File: src/rtl/handshake_pattern_gen_if.sv
// Handshake/configuration bundle for handshake_pattern_gen.
// The master drives the burst configuration; the slave (the generator) drives the transfer outputs.
interface handshake_pattern_gen_if #(
  parameter int unsigned DATA_W = 8,
  parameter int unsigned GAP_W  = 16,
  parameter int unsigned DLY_W  = 4
) ();
  logic              start;
  logic              abort;
  logic [7:0]        burst_len;
  logic [GAP_W-1:0]  gap;
  logic [DLY_W-1:0]  ack_delay;
  logic [DATA_W-1:0] data_init;

  logic              validdata;
  logic              acknowledge;
  logic [DATA_W-1:0] data;
  logic              busy;
  logic              done;
  logic [7:0]        sent_count;

  modport master (
    output start, abort, burst_len, gap, ack_delay, data_init,
    input  validdata, acknowledge, data, busy, done, sent_count
  );

  modport slave (
    input  start, abort, burst_len, gap, ack_delay, data_init,
    output validdata, acknowledge, data, busy, done, sent_count
  );
endinterface

File: src/rtl/handshake_pattern_gen.sv
// Burst generator: emits burst_len valid/acknowledge transfers, each preceded by a
// programmable idle gap and held for a programmable acknowledge delay.
module handshake_pattern_gen #(
  parameter int unsigned DATA_W = 8,
  parameter int unsigned GAP_W  = 16,
  parameter int unsigned DLY_W  = 4
) (
  input logic                    clk,
  input logic                    rst,
  handshake_pattern_gen_if.slave bus
);

  typedef enum logic [1:0] {
    IDLE = 2'd0,
    GAP  = 2'd1,
    XFER = 2'd2,
    DONE = 2'd3
  } state_t;

  state_t state, state_nxt;

  logic [7:0]        len_q;
  logic [GAP_W-1:0]  gap_q;
  logic [DLY_W-1:0]  dly_q;
  logic [GAP_W-1:0]  gap_cnt;
  logic [DLY_W-1:0]  dly_cnt;
  logic [DATA_W-1:0] data_q;
  logic [7:0]        sent_q;

  logic              cfg_load;
  logic              gap_load;
  logic              gap_dec;
  logic              dly_load;
  logic              dly_dec;
  logic              ack_fire;
  logic [GAP_W-1:0]  gap_src;
  logic [DLY_W-1:0]  dly_src;
  logic              last_xfer;

  assign last_xfer = ((sent_q + 8'd1) == len_q);

  always_ff @(posedge clk) begin
    if (rst) state <= IDLE;
    else     state <= state_nxt;
  end

  // On the start cycle the latched config is not yet valid, so counters load from the bus.
  always_comb begin
    state_nxt = state;
    cfg_load  = 1'b0;
    gap_load  = 1'b0;
    gap_dec   = 1'b0;
    dly_load  = 1'b0;
    dly_dec   = 1'b0;
    ack_fire  = 1'b0;
    gap_src   = gap_q;
    dly_src   = dly_q;

    case (state)
      IDLE: begin
        if (bus.start) begin
          cfg_load = 1'b1;
          if (bus.burst_len == 8'd0) begin
            state_nxt = DONE;
          end else if (bus.gap == '0) begin
            state_nxt = XFER;
            dly_load  = 1'b1;
            dly_src   = bus.ack_delay;
          end else begin
            state_nxt = GAP;
            gap_load  = 1'b1;
            gap_src   = bus.gap;
          end
        end
      end

      GAP: begin
        if (bus.abort) begin
          state_nxt = IDLE;
        end else if (gap_cnt == GAP_W'(1)) begin
          state_nxt = XFER;
          dly_load  = 1'b1;
        end else begin
          gap_dec = 1'b1;
        end
      end

      XFER: begin
        if (bus.abort) begin
          state_nxt = IDLE;
        end else if (dly_cnt == '0) begin
          ack_fire = 1'b1;
          if (last_xfer) begin
            state_nxt = DONE;
          end else if (gap_q == '0) begin
            state_nxt = XFER;
            dly_load  = 1'b1;
          end else begin
            state_nxt = GAP;
            gap_load  = 1'b1;
          end
        end else begin
          dly_dec = 1'b1;
        end
      end

      DONE: begin
        state_nxt = IDLE;
      end

      default: begin
        state_nxt = IDLE;
      end
    endcase
  end

  always_ff @(posedge clk) begin
    if (rst) begin
      len_q   <= '0;
      gap_q   <= '0;
      dly_q   <= '0;
      gap_cnt <= '0;
      dly_cnt <= '0;
      data_q  <= '0;
      sent_q  <= '0;
    end else begin
      if (cfg_load) begin
        len_q  <= bus.burst_len;
        gap_q  <= bus.gap;
        dly_q  <= bus.ack_delay;
        data_q <= bus.data_init;
        sent_q <= '0;
      end

      if (gap_load)     gap_cnt <= gap_src;
      else if (gap_dec) gap_cnt <= gap_cnt - GAP_W'(1);

      if (dly_load)     dly_cnt <= dly_src;
      else if (dly_dec) dly_cnt <= dly_cnt - DLY_W'(1);

      if (ack_fire) begin
        sent_q <= sent_q + 8'd1;
        data_q <= data_q + DATA_W'(1);
      end
    end
  end

  assign bus.validdata   = (state == XFER);
  assign bus.acknowledge = (state == XFER) && (dly_cnt == '0);
  assign bus.busy        = (state == GAP) || (state == XFER);
  assign bus.done        = (state == DONE);
  assign bus.data        = data_q;
  assign bus.sent_count  = sent_q;

  a_gap_nonzero: assert property (@(posedge clk) disable iff (rst)
    (state == GAP) |-> (gap_cnt != '0));

  a_count_bounded: assert property (@(posedge clk) disable iff (rst)
    sent_q <= len_q);

endmodule
File: src/flat_wrapper.sv
// flat-port wrapper written by rule: the top's interface ports become plain ports
module handshake_pattern_gen_flat 
#(
  parameter int unsigned DATA_W = 8,
  parameter int unsigned GAP_W  = 16,
  parameter int unsigned DLY_W  = 4
)
  (clk, rst, bus_start, bus_abort, bus_burst_len, bus_gap, bus_ack_delay, bus_data_init, bus_validdata, bus_acknowledge, bus_data, bus_busy, bus_done, bus_sent_count);
  handshake_pattern_gen_if #(.DATA_W(DATA_W), .GAP_W(GAP_W), .DLY_W(DLY_W)) bus_i ();
  input logic clk;
  input logic rst;
  input wire logic [$bits(bus_i.start)-1:0] bus_start;
  input wire logic [$bits(bus_i.abort)-1:0] bus_abort;
  input wire logic [$bits(bus_i.burst_len)-1:0] bus_burst_len;
  input wire logic [$bits(bus_i.gap)-1:0] bus_gap;
  input wire logic [$bits(bus_i.ack_delay)-1:0] bus_ack_delay;
  input wire logic [$bits(bus_i.data_init)-1:0] bus_data_init;
  output wire logic [$bits(bus_i.validdata)-1:0] bus_validdata;
  output wire logic [$bits(bus_i.acknowledge)-1:0] bus_acknowledge;
  output wire logic [$bits(bus_i.data)-1:0] bus_data;
  output wire logic [$bits(bus_i.busy)-1:0] bus_busy;
  output wire logic [$bits(bus_i.done)-1:0] bus_done;
  output wire logic [$bits(bus_i.sent_count)-1:0] bus_sent_count;
  assign bus_i.start = bus_start;
  assign bus_i.abort = bus_abort;
  assign bus_i.burst_len = bus_burst_len;
  assign bus_i.gap = bus_gap;
  assign bus_i.ack_delay = bus_ack_delay;
  assign bus_i.data_init = bus_data_init;
  assign bus_validdata = bus_i.validdata;
  assign bus_acknowledge = bus_i.acknowledge;
  assign bus_data = bus_i.data;
  assign bus_busy = bus_i.busy;
  assign bus_done = bus_i.done;
  assign bus_sent_count = bus_i.sent_count;
  handshake_pattern_gen #(.DATA_W(DATA_W), .GAP_W(GAP_W), .DLY_W(DLY_W)) u_core (.clk(clk), .rst(rst), .bus(bus_i));
endmodule
File: config.mk
export PLATFORM = asap7
export DESIGN_NAME = handshake_pattern_gen_flat
export DESIGN_NICKNAME = d
export VERILOG_FILES = /design/src/rtl/handshake_pattern_gen_if.sv /design/src/rtl/handshake_pattern_gen.sv /design/src/flat_wrapper.sv
export SDC_FILE = /design/constraint.sdc
export NUM_CORES = 1
export LEC_CHECK = 0
export BUFFER_PORTS_ARGS = -buffer_cell BUFx3_ASAP7_75t_R
export CAP_MARGIN = 20
export CORE_ASPECT_RATIO = 1.1
export CORE_MARGIN = 1
export CORE_UTILIZATION = 60
export CORNER = TC
export CTS_CLUSTER_SIZE = 8
export DETAILED_ROUTE_END_ITERATION = 7
export MAX_ROUTING_LAYER = M5
export PLACE_DENSITY_LB_ADDON = 0.2
export RECOVER_POWER = 50
export SLEW_MARGIN = 20
export SYNTH_ARGS = -nofsm -noshare
export SYNTH_HDL_FRONTEND = slang
export SYNTH_SLANG_ARGS = --single-unit
File: constraint.sdc
# times in ps, capacitances in fF
create_clock -name clk -period 614 [get_ports clk]
set_input_delay 30.7 -clock clk [delete_from_list [all_inputs] [get_ports clk]]
set_output_delay 30.7 -clock clk [all_outputs]
set_load 0.5 [all_outputs]
# After elaboration in Yosys (flattened, before gate mapping)

Index checks and enable logic that the tools add are counted.

Flip-flop bits (word level): 66
Latch bits: 0
Memory bits (writable): 0
ROM bits: 0
Input port bits: 40
Output and inout bits: 20
Word-level logic and storage cells: 86
Memories: 0

$add $sub $neg: 4
Multiply operators: 0
Divide/modulo/power cells: 0
Magnitude comparators: 0
Equal/unequal tests: 8
Shift operators: 0
Mux-type cells: 55
Bitwise logic cells: 0
Reduce and logical (&&, ||, !) cells: 11

Operators by type and width:

| operator                                                                 | number |
|---|---|
| 16-bit 2-to-1 mux                                                        | 6 |
| 16-bit logical NOT                                                       | 2 |
| 8-bit 2-to-1 mux                                                         | 4 |
| 1-bit 2-to-1 mux                                                         | 27 |
| 4-bit 2-to-1 mux                                                         | 6 |
| 2-bit 2-to-1 mux                                                         | 9 |
| 8-bit by 1-bit adder with 8-bit output (second input constant)           | 2 |
| 16-bit by 1-bit == test with 1-bit output (second input constant)        | 1 |
| 16-bit by 1-bit subtractor with 16-bit output (second input constant)    | 1 |
| 8-bit == test                                                            | 1 |
| 8-bit logical NOT                                                        | 1 |
| 2-bit one-hot mux with 4 select lines                                    | 1 |
| 3-bit by 2-bit inequality test with 1-bit output (second input constant) | 2 |
| 2-bit nonzero test                                                       | 3 |
| 2-bit == test (second input constant)                                    | 2 |
| 4-bit logical NOT                                                        | 1 |
| 4-bit by 1-bit subtractor with 4-bit output (second input constant)      | 1 |
| 1-bit one-hot mux with 3 select lines                                    | 1 |
| 3-bit AND reduction                                                      | 1 |
| 2-bit by 1-bit == test with 1-bit output (second input constant)         | 1 |
| 2-bit logical NOT                                                        | 1 |
| 2-bit inequality test (second input constant)                            | 1 |
| 1-bit one-hot mux with 2 select lines                                    | 1 |
| 1-bit logical AND                                                        | 1 |
| 1-bit logical OR                                                         | 1 |

# Depth between registers and ports, before layout

Gate-level depths: netlist (run 1).

Word-level depth: 7
Depth in mapped cells: 10
Depth with buffers taken out: 8

# Worst setup path after synthesis (run 1)

No wires, ideal clock.

Path type: reg2reg
Start: register u_core.sent_q[0] (netlist: u_core.bus.sent_count[0])
End: register u_core.dly_cnt[0]
Data arrival time: 328.8 ps
Slack: 265.1 ps
Cell stages (with the launch flop): 11
Path buffers: 2
Cell sequence: DFFHQNx1 > BUFx6f > OR5x1 > NOR2x1 > OA21x2 > AO21x1 > AND5x2 > OA211x2 > BUFx6f > AO21x1 > OA211x2

Word-level cells in the longest chain between the ends: 7

Ends and longest elaborated chain:

| item                                                          | line                         | source |
|---|---|---|
| from (decl)                                                   | handshake_pattern_gen.sv:28  | `logic [7:0] sent_q;` |
| from (signal assigned)                                        | handshake_pattern_gen.sv:142 | `sent_q <= sent_q + 8'd1;` |
| 8-bit by 1-bit adder with 8-bit output (*)                    | handshake_pattern_gen.sv:40  | `assign last_xfer = ((sent_q + 8'd1) == len_q);` |
| 8-bit == test (*)                                             | handshake_pattern_gen.sv:40  |  |
| 1-bit 2-to-1 mux (*)                                          | handshake_pattern_gen.sv:93  | `if (last_xfer) begin` |
| 1-bit 2-to-1 mux (*)                                          | handshake_pattern_gen.sv:91  | `end else if (dly_cnt == '0) begin` |
| 1-bit 2-to-1 mux (*)                                          | handshake_pattern_gen.sv:89  | `if (bus.abort) begin` |
| 1-bit one-hot mux with 3 select lines (*)                     | handshake_pattern_gen.sv:59  | `case (state)` |
| 4-bit 2-to-1 mux / 2-bit nonzero test (equally long branches) | -                            |  |
| to (signal assigned)                                          | handshake_pattern_gen.sv:138 | `if (dly_load) dly_cnt <= dly_src;` |
| to (signal assigned)                                          | handshake_pattern_gen.sv:139 | `else if (dly_dec) dly_cnt <= dly_cnt - DLY_W'(1);` |
| to (decl)                                                     | handshake_pattern_gen.sv:26  | `logic [DLY_W-1:0] dly_cnt;` |

Every way passes the cells marked *; elsewhere a longest branch is shown, timed or not.
A chain may end at the register's enable or synchronous reset.

# Worst setup path in the final report (run 1)

Start: register u_core.sent_q[0] (netlist: u_core.bus.sent_count[0])
End: register u_core.gap_cnt[11]

Word-level cells in the longest chain between the ends: 7

Ends and longest elaborated chain:

| item                                                           | line                         | source |
|---|---|---|
| 8-bit by 1-bit adder with 8-bit output (*)                     | handshake_pattern_gen.sv:40  |  |
| 8-bit == test (*)                                              | handshake_pattern_gen.sv:40  |  |
| 1-bit 2-to-1 mux (*)                                           | handshake_pattern_gen.sv:93  |  |
| 1-bit 2-to-1 mux (*)                                           | handshake_pattern_gen.sv:91  |  |
| 1-bit 2-to-1 mux (*)                                           | handshake_pattern_gen.sv:89  |  |
| 1-bit one-hot mux with 2 select lines (*)                      | handshake_pattern_gen.sv:59  |  |
| 16-bit 2-to-1 mux / 2-bit nonzero test (equally long branches) | -                            |  |
| to (signal assigned)                                           | handshake_pattern_gen.sv:135 | `if (gap_load) gap_cnt <= gap_src;` |
| to (signal assigned)                                           | handshake_pattern_gen.sv:136 | `else if (gap_dec) gap_cnt <= gap_cnt - GAP_W'(1);` |
| to (decl)                                                      | handshake_pattern_gen.sv:25  | `logic [GAP_W-1:0] gap_cnt;` |

Marked as above.

==> reports/results.txt, run 1 <==
Fillers - 490
Post-DP HPWL - 774 µm
Largest area contributor in the netlist - DFFHQNx1
Crit-path slowest cell - DFFHQNx1
PortBufs - 59
FF-to-FF Start - u_core.bus.sent_count[0]
Share of cells above drive strength 1 - 0.428
Die width - 11.3 µm
Pwr dens - 5190 nW/µm²
Power Total - 0.344 mW
Die area - 139 µm²
CTS clk-pin slew, worst paths - 30 ps
Minimum clock period - 470 ps
TritonCTS clock tree - done
Max incr delay on CP - 89 ps
Static Leak - 57.4 nW
Area occupied by multi-input gates - 34.5 µm²
CP max FO - 30
Worst Setup End Kind - register
Die H - 12.3 µm
Synth Instances - 456
CTS Hold Bufs - 35
Area grow syn2layout - 14.7%
Final Skew - 5.44 ps
Top delay family on crit path - compound AO/OA/AOI/OAI gates
Synth warnings - 1
# diodes - 0
CP required - 674 ps
CTS buffer count - 9
Setup Buffers After CTS - 0
Via-per-instance ratio - 7.04
Critical-path cell list - OR5x1 > NOR2x1 > OA21x2 > AO21x1 > AND5x2 > OAI21x1 > OA211x2 > OA21x2
Starting density of the core - 0.622
Final WL - 1100 µm
Distinct cells, synth - 31
Vias in the first global route - 4,091
Total Nets Final - 575
#FFs+latches synth - 66
Final hold slack - 7.75 ps
Wire length per cell - 1.80 µm
Clk sinks - 66
CP Class - register to register
WP buf/inv - 0
Top-area cell type share of the netlist area - 0.334
Cell Area, Synth - 57.7 µm²
Rows - 37
Largest net degree at the start of global routing - 39
Final Setup Violations - 0
Worst Hold Class - input port to register
Rel. slew slack - 0.299
Remaining antenna violation count - 0
Worst hold start - bus_data_init[3]
MaxCap Viol Count - 0
Final setup TNS - 0 ps
CTS HTree Levels - 3
Crit path top cell by count - OA21x2
Crit path arrival time - 530 ps
Post-CTS resize count - 0
Avg Cell Area, Syn - 0.127 µm²
CORE AREA - 92.8 µm²
Vias - 4,303
Overall Global Routing Usage - 0.130
Max-slew violation count - 0
VDD IR max - 0.00151 V
Commonest non-fill, non-tap cell in the layout - BUFx2
Global-route wire length before repair - 1810 µm
Startpoint type of the worst setup path - register
Final hold vios - 0
Worst skew pair latency - 64 ps
Status - finished, final reports clean
Sequential cell area - 19.2 µm²
Most frequent cells in the layout - BUFx2, DFFHQNx1, NAND2x1
Clock Tree Buf Depth - 2
Synth Net Count - 496
Measured slew at the worst slew-check pin - 224 ps
DR DRC count - 0
Pre-Repair DR Iteration Count - 4
Synth area leaders - DFFHQNx1, OA211x2, NAND2x1
Root buffer cell - BUFx2
Drt first-iter violations - 107
Grt ovf - 0
Fin crit share - 0.765
I/O pins - 60
RSZ-0062 raised after global routing - false
Max Clk Rate - 2130 MHz
Sequential cell area fraction in the yosys report - 0.334
Fin util - 0.713
CP Launch Point - u_core.bus.sent_count[0]
GPL Wtd Cong - 0.578
[path summary, 6_finish.rpt]
kind / slack, ps / cells after the start / to
hold reg to reg: 60 / 1 / u_core.bus.data[1]
setup reg to reg: 144 / 8 / u_core.gap_cnt[11]
hold / removal: 8 / 3 / u_core.bus.data[3]
setup / recovery: 144 / 8 / u_core.gap_cnt[11]
[worst min-delay path, cell delays in order]
cell     delay (ps)
BUFx3            14
AO221x1          25
AND2x2           18
[routing by layer]
layer	wire, µm	global-route usage	vias to the layer above
M7	0	-	-
M6	0	-	0
M5	39	0.0357	0
M4	85	0.0314	42
M3	559	0.208	210
M2	416	0.212	2286
M1	-	-	1765
[state kept, by name, summed over array words and instances, names as in the netlist]
signal	count
u_core.bus.data	8
u_core.dly_cnt	4
u_core.dly_q	4
u_core.bus.sent_count	8
u_core.state	2
u_core.gap_q	16
u_core.len_q	8
u_core.gap_cnt	16
[per-stage QoR]
stage	cells	worst slack, ps	cell area [µm²]
2_1_floorplan	456	265	57.7
3_3_place_gp	560	165	62.7
3_5_place_dp	560	154	62.7
4_1_cts	608	148	66.3
5_1_grt	611	132	66.2
6_report	611	144	66.2
[layout make-up]
class | count | area share
timing repair buffer | 100 | 0.119
multi-input combinational | 327 | 0.521
tap | 74 | 0.0326
clock buffer | 13 | 0.0156
inverter | 31 | 0.0205
sequential | 66 | 0.291
[cell usage after synthesis, drive strengths merged]
library cell,number
AOI21,9
AOI221,1
OR2,10
BUF,32
OA21,18
OA211,45
OR5,3
AND4,18
AO21,33
OAI21,5
OR3,15
XNOR2,16
XOR2,12
NOR3,1
OR4,9
AOI211,5
AO22,3
AO32,3
NAND3,1
DFFHQN,66
AND5,5
NAND2,50
INV,31
AND3,18
AO221,2
NOR2,31
AND2,14
[power breakdown]
| group | internal [mW] | leakage (nW) | switching [mW] |
|---|---|---|---|
| clock network | 0.0237 | 1.02 | 0.0415 |
| logic | 0.0630 | 41.5 | 0.0513 |
| registers | 0.148 | 14.8 | 0.0157 |
| total | 0.235 | 57.4 | 0.108 |
[kinds of logic (layout without fill, tap and decap cells)]
group	after synthesis	in the layout	share of synthesized area
buffers and inverters	63	144	0.0687
flip-flops	66	66	0.334
AND/OR/NAND/NOR	175	175	0.282
XOR/XNOR	28	28	0.0778
AO/OA/AOI/OAI	124	124	0.238
Note: power is estimated with default switching activity, not from simulation.
==> run 2: changes to the inputs <==
ABC_AREA = 1   (was unset)
CORE_UTILIZATION = 59   (was 60)
clock period = 482 ps   (was 614 ps; I/O delays follow)
==> reports/results.txt, run 2 <==
Status - finished, final reports clean (unchanged)
Max Clk Rate - 2400 MHz (was 2130 MHz)
Global-route wire length before repair - 2090 µm (was 1810 µm)
Vias - 4,878 (was 4,303)
Wire length per cell - 1.73 µm (was 1.80 µm)
Final WL - 1250 µm (was 1100 µm)
Most frequent cell after synthesis - NAND2x1 (was DFFHQNx1)
Measured slew at the worst slew-check pin - 170 ps (was 224 ps)
CP max FO - 10 (was 30)
CTS clk-pin slew, worst paths - 24 ps (was 30 ps)
Via-per-instance ratio - 6.78 (was 7.04)
GRT M4 Usage - 0.0212 (was 0.0314)
I/O pins - 60 (unchanged)
RSZ-0062 raised after global routing - false (unchanged)
Largest area contributor in the netlist - DFFHQNx1 (unchanged)
Sequential cell area fraction in the yosys report - 0.292 (was 0.334)
Top Registers - u_core.gap_cnt (16), u_core.gap_q (16) (unchanged)
Pwr dens - 6990 nW/µm² (was 5190 nW/µm²)
TritonCTS clock tree - done (unchanged)
MaxCap Viol Count - 0 (unchanged)
Most frequent cells in the layout - NAND2x1, DFFHQNx1, INVx1 (was BUFx2, DFFHQNx1, NAND2x1)
Power Total - 0.534 mW (was 0.344 mW)
Starting density of the core - 0.607 (was 0.622)
CTS HTree Levels - 3 (unchanged)
Worst Hold Class - input port to register (unchanged)
CP Class - register to register (unchanged)
GRT M3 Usage - 0.200 (was 0.208)
Fin crit share - 0.866 (was 0.765)
Internal power - 0.357 mW (was 0.235 mW)
Remaining antenna violation count - 0 (unchanged)
Crit path arrival time - 474 ps (was 530 ps)
Rel. slew slack - 0.470 (was 0.299)
Cell Area, Synth - 65.9 µm² (was 57.7 µm²)
Clk sinks - 66 (unchanged)
Clock Tree Buf Depth - 2 (unchanged)
Distinct cells, synth - 34 (was 31)
Combinational share of power - 0.373 (was 0.333)
Minimum clock period - 417 ps (was 470 ps)
Final hold vios - 0 (unchanged)
Final Setup Violations - 0 (unchanged)
Sequential power share - 0.391 (was 0.478)
Synth area leaders - DFFHQNx1, NAND2x1, NOR2x1 (was DFFHQNx1, OA211x2, NAND2x1)
Worst skew pair latency - 63 ps (was 64 ps)
Drt first-iter violations - 129 (was 107)
Clock power frac - 0.235 (was 0.190)
Max incr delay on CP - 76 ps (was 89 ps)
Most Crowded Layer GR - M2 (unchanged)
Crit-path slowest cell - DFFHQNx1 (unchanged)
Static Leak - 66.5 nW (was 57.4 nW)
Critical-path cell list - NOR2x2 > NAND2x1 > NOR2x1 > OAI21x1 > NAND2x1 > INVx1 > NOR2x1 > NAND3x1 > OAI21x1 > OAI21x1 > NOR2x2 > AOI21x1 > NOR2x2 (was OR5x1 > NOR2x1 > OA21x2 > AO21x1 > AND5x2 > OAI21x1 > OA211x2 > OA21x2)
WP buf/inv - 1 (was 0)
# diodes - 0 (unchanged)
Reg-to-reg slack, setup - 65 ps (was 144 ps)
Synth Instances - 543 (was 456)
Die H - 13.1 µm (was 12.3 µm)
Post-DP HPWL - 941 µm (was 774 µm)
Synth warnings - 1 (unchanged)
Area grow syn2layout - 15.9% (was 14.7%)
Largest net degree at the start of global routing - 42 (was 39)
VDD IR max - 0.00267 V (was 0.00151 V)
CORE AREA - 108 µm² (was 92.8 µm²)
Ys async rst share - 0 (unchanged)
M2 Resource Use GR - 0.238 (was 0.212)
PortBufs - 59 (unchanged)
Post-synth top cells - NAND2x1, DFFHQNx1, INVx1 (was DFFHQNx1, NAND2x1, OA211x2)
Commonest non-fill, non-tap cell in the layout - NAND2x1 (was BUFx2)
Die width - 12.1 µm (was 11.3 µm)
Pre-Repair DR Iteration Count - 3 (was 4)
Worst Setup End Kind - register (unchanged)
Avg Cell Area, Syn - 0.121 µm² (was 0.127 µm²)
Post-CTS resize count - 0 (unchanged)
Startpoint type of the worst setup path - register (unchanged)
Root buffer cell - BUFx4 (was BUFx2)
#FFs+latches synth - 66 (unchanged)
CTS buffer count - 9 (unchanged)
Max-slew violation count - 0 (unchanged)
Rows - 40 (was 37)
DR DRC count - 0 (unchanged)
Main flop type after synthesis - DFFHQNx1 (unchanged)
Vias in the first global route - 4,631 (was 4,091)
Top delay family on crit path - simple AND/OR/NAND/NOR gates (was compound AO/OA/AOI/OAI gates)
Total Nets Final - 676 (was 575)
Synth Net Count - 583 (was 496)
Sw Ratio - 0.331 (was 0.316)
Top-area cell type share of the netlist area - 0.292 (was 0.334)
Share of cells above drive strength 1 - 0.383 (was 0.428)
CP required - 539 ps (was 674 ps)
Overall Global Routing Usage - 0.131 (was 0.130)
Final setup TNS - 0 ps (unchanged)
Psw - 0.176 mW (was 0.108 mW)
GPL Wtd Cong - 0.585 (was 0.578)
Die area - 158 µm² (was 139 µm²)
Final Skew - 4.67 ps (was 5.44 ps)
Grt ovf - 0 (unchanged)
[run 2: changes by cell type in the layout (fill, tap and decap cells not counted), moves of 13 or more]
cell and delta:
AOI21x1 +24, BUFx2 -13, INVx1 +30, NAND2x1 +20
NOR2x1 +24, OA211x2 -20, OA21x2 +13, OAI21x1 +21
XNOR2x2 -14, XOR2x2 +17
[run 2: metrics by stage]
stage               cell area, µm²  hold WS [ps]   util  std cells  worst slack (ps)
floorplan                     65.9          34.9      -        543               111
global placement              72.2          51.1  0.665        668              78.5
detailed placement            72.2          51.4  0.665        668              70.4
CTS                           76.3         0.317  0.703        714              64.5
global route                  76.3         0.183  0.704        720              44.0
finish                        76.3          3.29  0.704        720              64.6
[run 2: final cells by class]
class                      count  area [µm²]
timing repair buffer         105        8.43
inverter                      62        2.74
multi-input combinational    392        41.8
sequential                    66        19.2
fill                         585        32.1
tap                           80        2.33
clock buffer                  15        1.84
[run 2: what timing repair did]
| item | 4_1_cts | 5_1_grt |
|---|---|---|
| hold buffers | 31 | 6 |
| setup buffers | 0 | 0 |
| hold endpoints to repair | 38 | 6 |
| setup endpoints to repair | 0 | 0 |
[run 2: cell families after synthesis]
logic type / after synthesis / synth area share
AND/OR/NAND/NOR: 208 / 0.303
AO/OA/AOI/OAI: 150 / 0.248
buffers and inverters: 85 / 0.0728
flip-flops: 66 / 0.292
XOR/XNOR: 34 / 0.0835
[run 2: final timing paths]
path,startpoint,endpoint,cells after the start
worst max-delay path,u_core.bus.sent_count[0],u_core.gap_cnt[7],13
worst min-delay path,bus_burst_len[5],u_core.len_q[5],3
worst max register to register,u_core.bus.sent_count[0],u_core.gap_cnt[7],13
worst min register to register,u_core.len_q[0],u_core.len_q[0],1
[run 2: power groups by stage]
stage / Clock [mW] / Combinational (mW) / Sequential [mW]
final: 0.126 / 0.199 / 0.209
after detailed placement: 0 / 0.195 / 0.215
after floorplan: 0 / 0.171 / 0.212
after global placement: 0 / 0.193 / 0.215
after global routing: 0.131 / 0.209 / 0.210
after CTS: 0.126 / 0.200 / 0.209
[run 2: worst min-delay path: stages]
cell and delay (ps):
BUFx2 15, BUFx3 17, OA21x2 22
[run 2: layer usage]
metal | up-vias | wire length, µm
M7 | - | 0
M3 | 257 | 589
M2 | 2594 | 514
M5 | 0 | 41
M6 | 0 | 0
M4 | 44 | 102
M1 | 1983 | -
==> run 3: changes to the inputs <==
CAP_MARGIN = unset   (was 20)
REMOVE_ABC_BUFFERS = 1   (was unset)
==> reports/results.txt, run 3 (synthesis results as in run 2) <==
Fin crit share - 0.855 (was 0.866)
Top Registers - u_core.gap_cnt (16), u_core.gap_q (16) (unchanged)
Worst Setup End Kind - register (unchanged)
Wire length per cell - 1.74 µm (was 1.73 µm)
Crit path arrival time - 472 ps (was 474 ps)
Clk sinks - 66 (unchanged)
Clock Tree Buf Depth - 2 (unchanged)
CP required - 542 ps (was 539 ps)
M3 routed WL - 641 µm (was 589 µm)
Final setup TNS - 0 ps (unchanged)
Max-slew violation count - 0 (unchanged)
Measured slew at the worst slew-check pin - 232 ps (was 170 ps)
WL M4 - 90 µm (was 102 µm)
DR DRC count - 0 (unchanged)
I/O pins - 60 (unchanged)
Rel. slew slack - 0.276 (was 0.470)
Fin cells - 722 (was 720)
Starting density of the core - 0.607 (unchanged)
Max Clk Rate - 2430 MHz (was 2400 MHz)
Overall Global Routing Usage - 0.132 (was 0.131)
RSZ-0062 raised after global routing - false (unchanged)
CP Class - register to register (unchanged)
Sequential cell area - 19.2 µm² (unchanged)
Vias - 4,841 (was 4,878)
Worst Hold Class - input port to register (unchanged)
Total Nets Final - 677 (was 676)
Worst skew pair latency - 65 ps (was 63 ps)
Largest net degree at the start of global routing - 51 (was 42)
CORE AREA - 108 µm² (unchanged)
Crit-path slowest cell - DFFHQNx1 (unchanged)
Area grow syn2layout - 16.2% (was 15.9%)
Pre-Repair DR Iteration Count - 3 (unchanged)
Highest metal used - M5 (unchanged)
CTS HTree Levels - 3 (unchanged)
TritonCTS clock tree - done (unchanged)
Final Setup Violations - 0 (unchanged)
Drt first-iter violations - 122 (was 129)
Global-route wire length before repair - 2070 µm (was 2090 µm)
Most frequent cells in the layout - NAND2x1, DFFHQNx1, INVx1 (unchanged)
Final Skew - 4.57 ps (was 4.67 ps)
Area occupied by multi-input gates - 41.8 µm² (unchanged)
Grt ovf - 0 (unchanged)
Minimum clock period - 412 ps (was 417 ps)
CP max FO - 16 (was 10)
CTS buffer count - 9 (unchanged)
Die area - 158 µm² (unchanged)
Setup Buffers After CTS - 0 (unchanged)
Via-per-instance ratio - 6.70 (was 6.78)
Status - finished, final reports clean (unchanged)
Rows - 40 (unchanged)
WL M2 - 484 µm (was 514 µm)
Remaining antenna violation count - 0 (unchanged)
Vias in the first global route - 4,700 (was 4,631)
Static Leak - 66.6 nW (was 66.5 nW)
Final hold vios - 0 (unchanged)
Startpoint type of the worst setup path - register (unchanged)
CTS clk-pin slew, worst paths - 24 ps (about the same)
MaxCap Viol Count - 0 (unchanged)
Post-DP HPWL - 955 µm (was 941 µm)
PortBufs - 59 (unchanged)
Die width - 12.1 µm (unchanged)
VDD IR max - 0.00365 V (was 0.00267 V)
Max incr delay on CP - 79 ps (was 76 ps)
Final hold slack - 5.00 ps (was 3.29 ps)
Final WL - 1260 µm (was 1250 µm)
# diodes - 0 (unchanged)
Commonest non-fill, non-tap cell in the layout - NAND2x1 (unchanged)
Placed cell count - 665 (was 668)
Root buffer cell - BUFx4 (unchanged)
Die H - 13.1 µm (unchanged)
Share of cells above drive strength 1 - 0.385 (was 0.383)
Fillers - 590 (was 585)
Pwr dens - 7060 nW/µm² (was 6990 nW/µm²)
GPL Wtd Cong - 0.601 (was 0.585)
Critical-path cell list - INVx1 > AND3x1 > AND2x2 > INVx1 > OAI21x1 > BUFx3 > NOR2x2 > AOI21x1 > NOR2x2 (was NOR2x2 > NAND2x1 > NOR2x1 > OAI21x1 > NAND2x1 > INVx1 > NOR2x1 > NAND3x1 > OAI21x1 > OAI21x1 > NOR2x2 > AOI21x1 > NOR2x2)
run 3: cell types whose count changed in the layout (fill, tap and decap cells not counted), sizes merged:
cell  before  now
BUF      120  117
INV       62   67
run 3: cell type report:
| type | instances | share of cell area |
|---|---|---|
| flip-flops and latches | 66 | 0.252 |
| well taps | 80 | 0.0305 |
| inverters | 62 | 0.0358 |
| multi-input cells | 392 | 0.546 |
| clock inverters | 5 | 0.00515 |
| repair buffers | 106 | 0.111 |
| clock buffers | 11 | 0.0204 |
run 3: timing repair:
action                    4_1_cts  5_1_grt
resized for setup               0        0
hold endpoints to repair       44        1
hold buffers                   40        1
run 3: final timing paths:
path | endpoint | cells after the start | startpoint | slack [ps]
min | u_core.bus.data[1] | 3 | bus_data_init[1] | 5
min reg2reg | u_core.len_q[0] | 1 | u_core.len_q[0] | 58
max reg2reg | u_core.gap_cnt[11] | 9 | u_core.state[1] | 70
max | u_core.gap_cnt[11] | 9 | u_core.state[1] | 70
run 3: metrics by stage:
step           power (mW)  utilization  worst slack [ps]  cell area (µm²)
2_1_floorplan       0.376            -             -66.6             63.8
3_3_place_gp        0.407        0.663              84.1             71.9
3_5_place_dp        0.409        0.663              74.8             71.9
4_1_cts             0.542        0.708              70.2             76.8
5_1_grt             0.558        0.705              53.6             76.5
6_report            0.540        0.705              69.8             76.5
run 3: power breakdown:
group	leakage [nW]	switching (mW)	internal, mW
clock	2.53	0.0651	0.0673
combinational	49.3	0.100	0.0987
sequential	14.8	0.0195	0.189
run 3: layer usage:
metal	vias up	track usage
M5	0	0.0336
M7	-	-
M2	2581	0.215
M3	222	0.215
M4	51	0.0296
M6	0	-
M1	1987	-
run 3: critical path, delay by kind of cell, from the launching register on:
family                 cells  cell delay, ps
DFF                        1              79
buffers and inverters      3             106
AOI/OAI and AO/OA          2              51
and+or+nand+nor            4             161
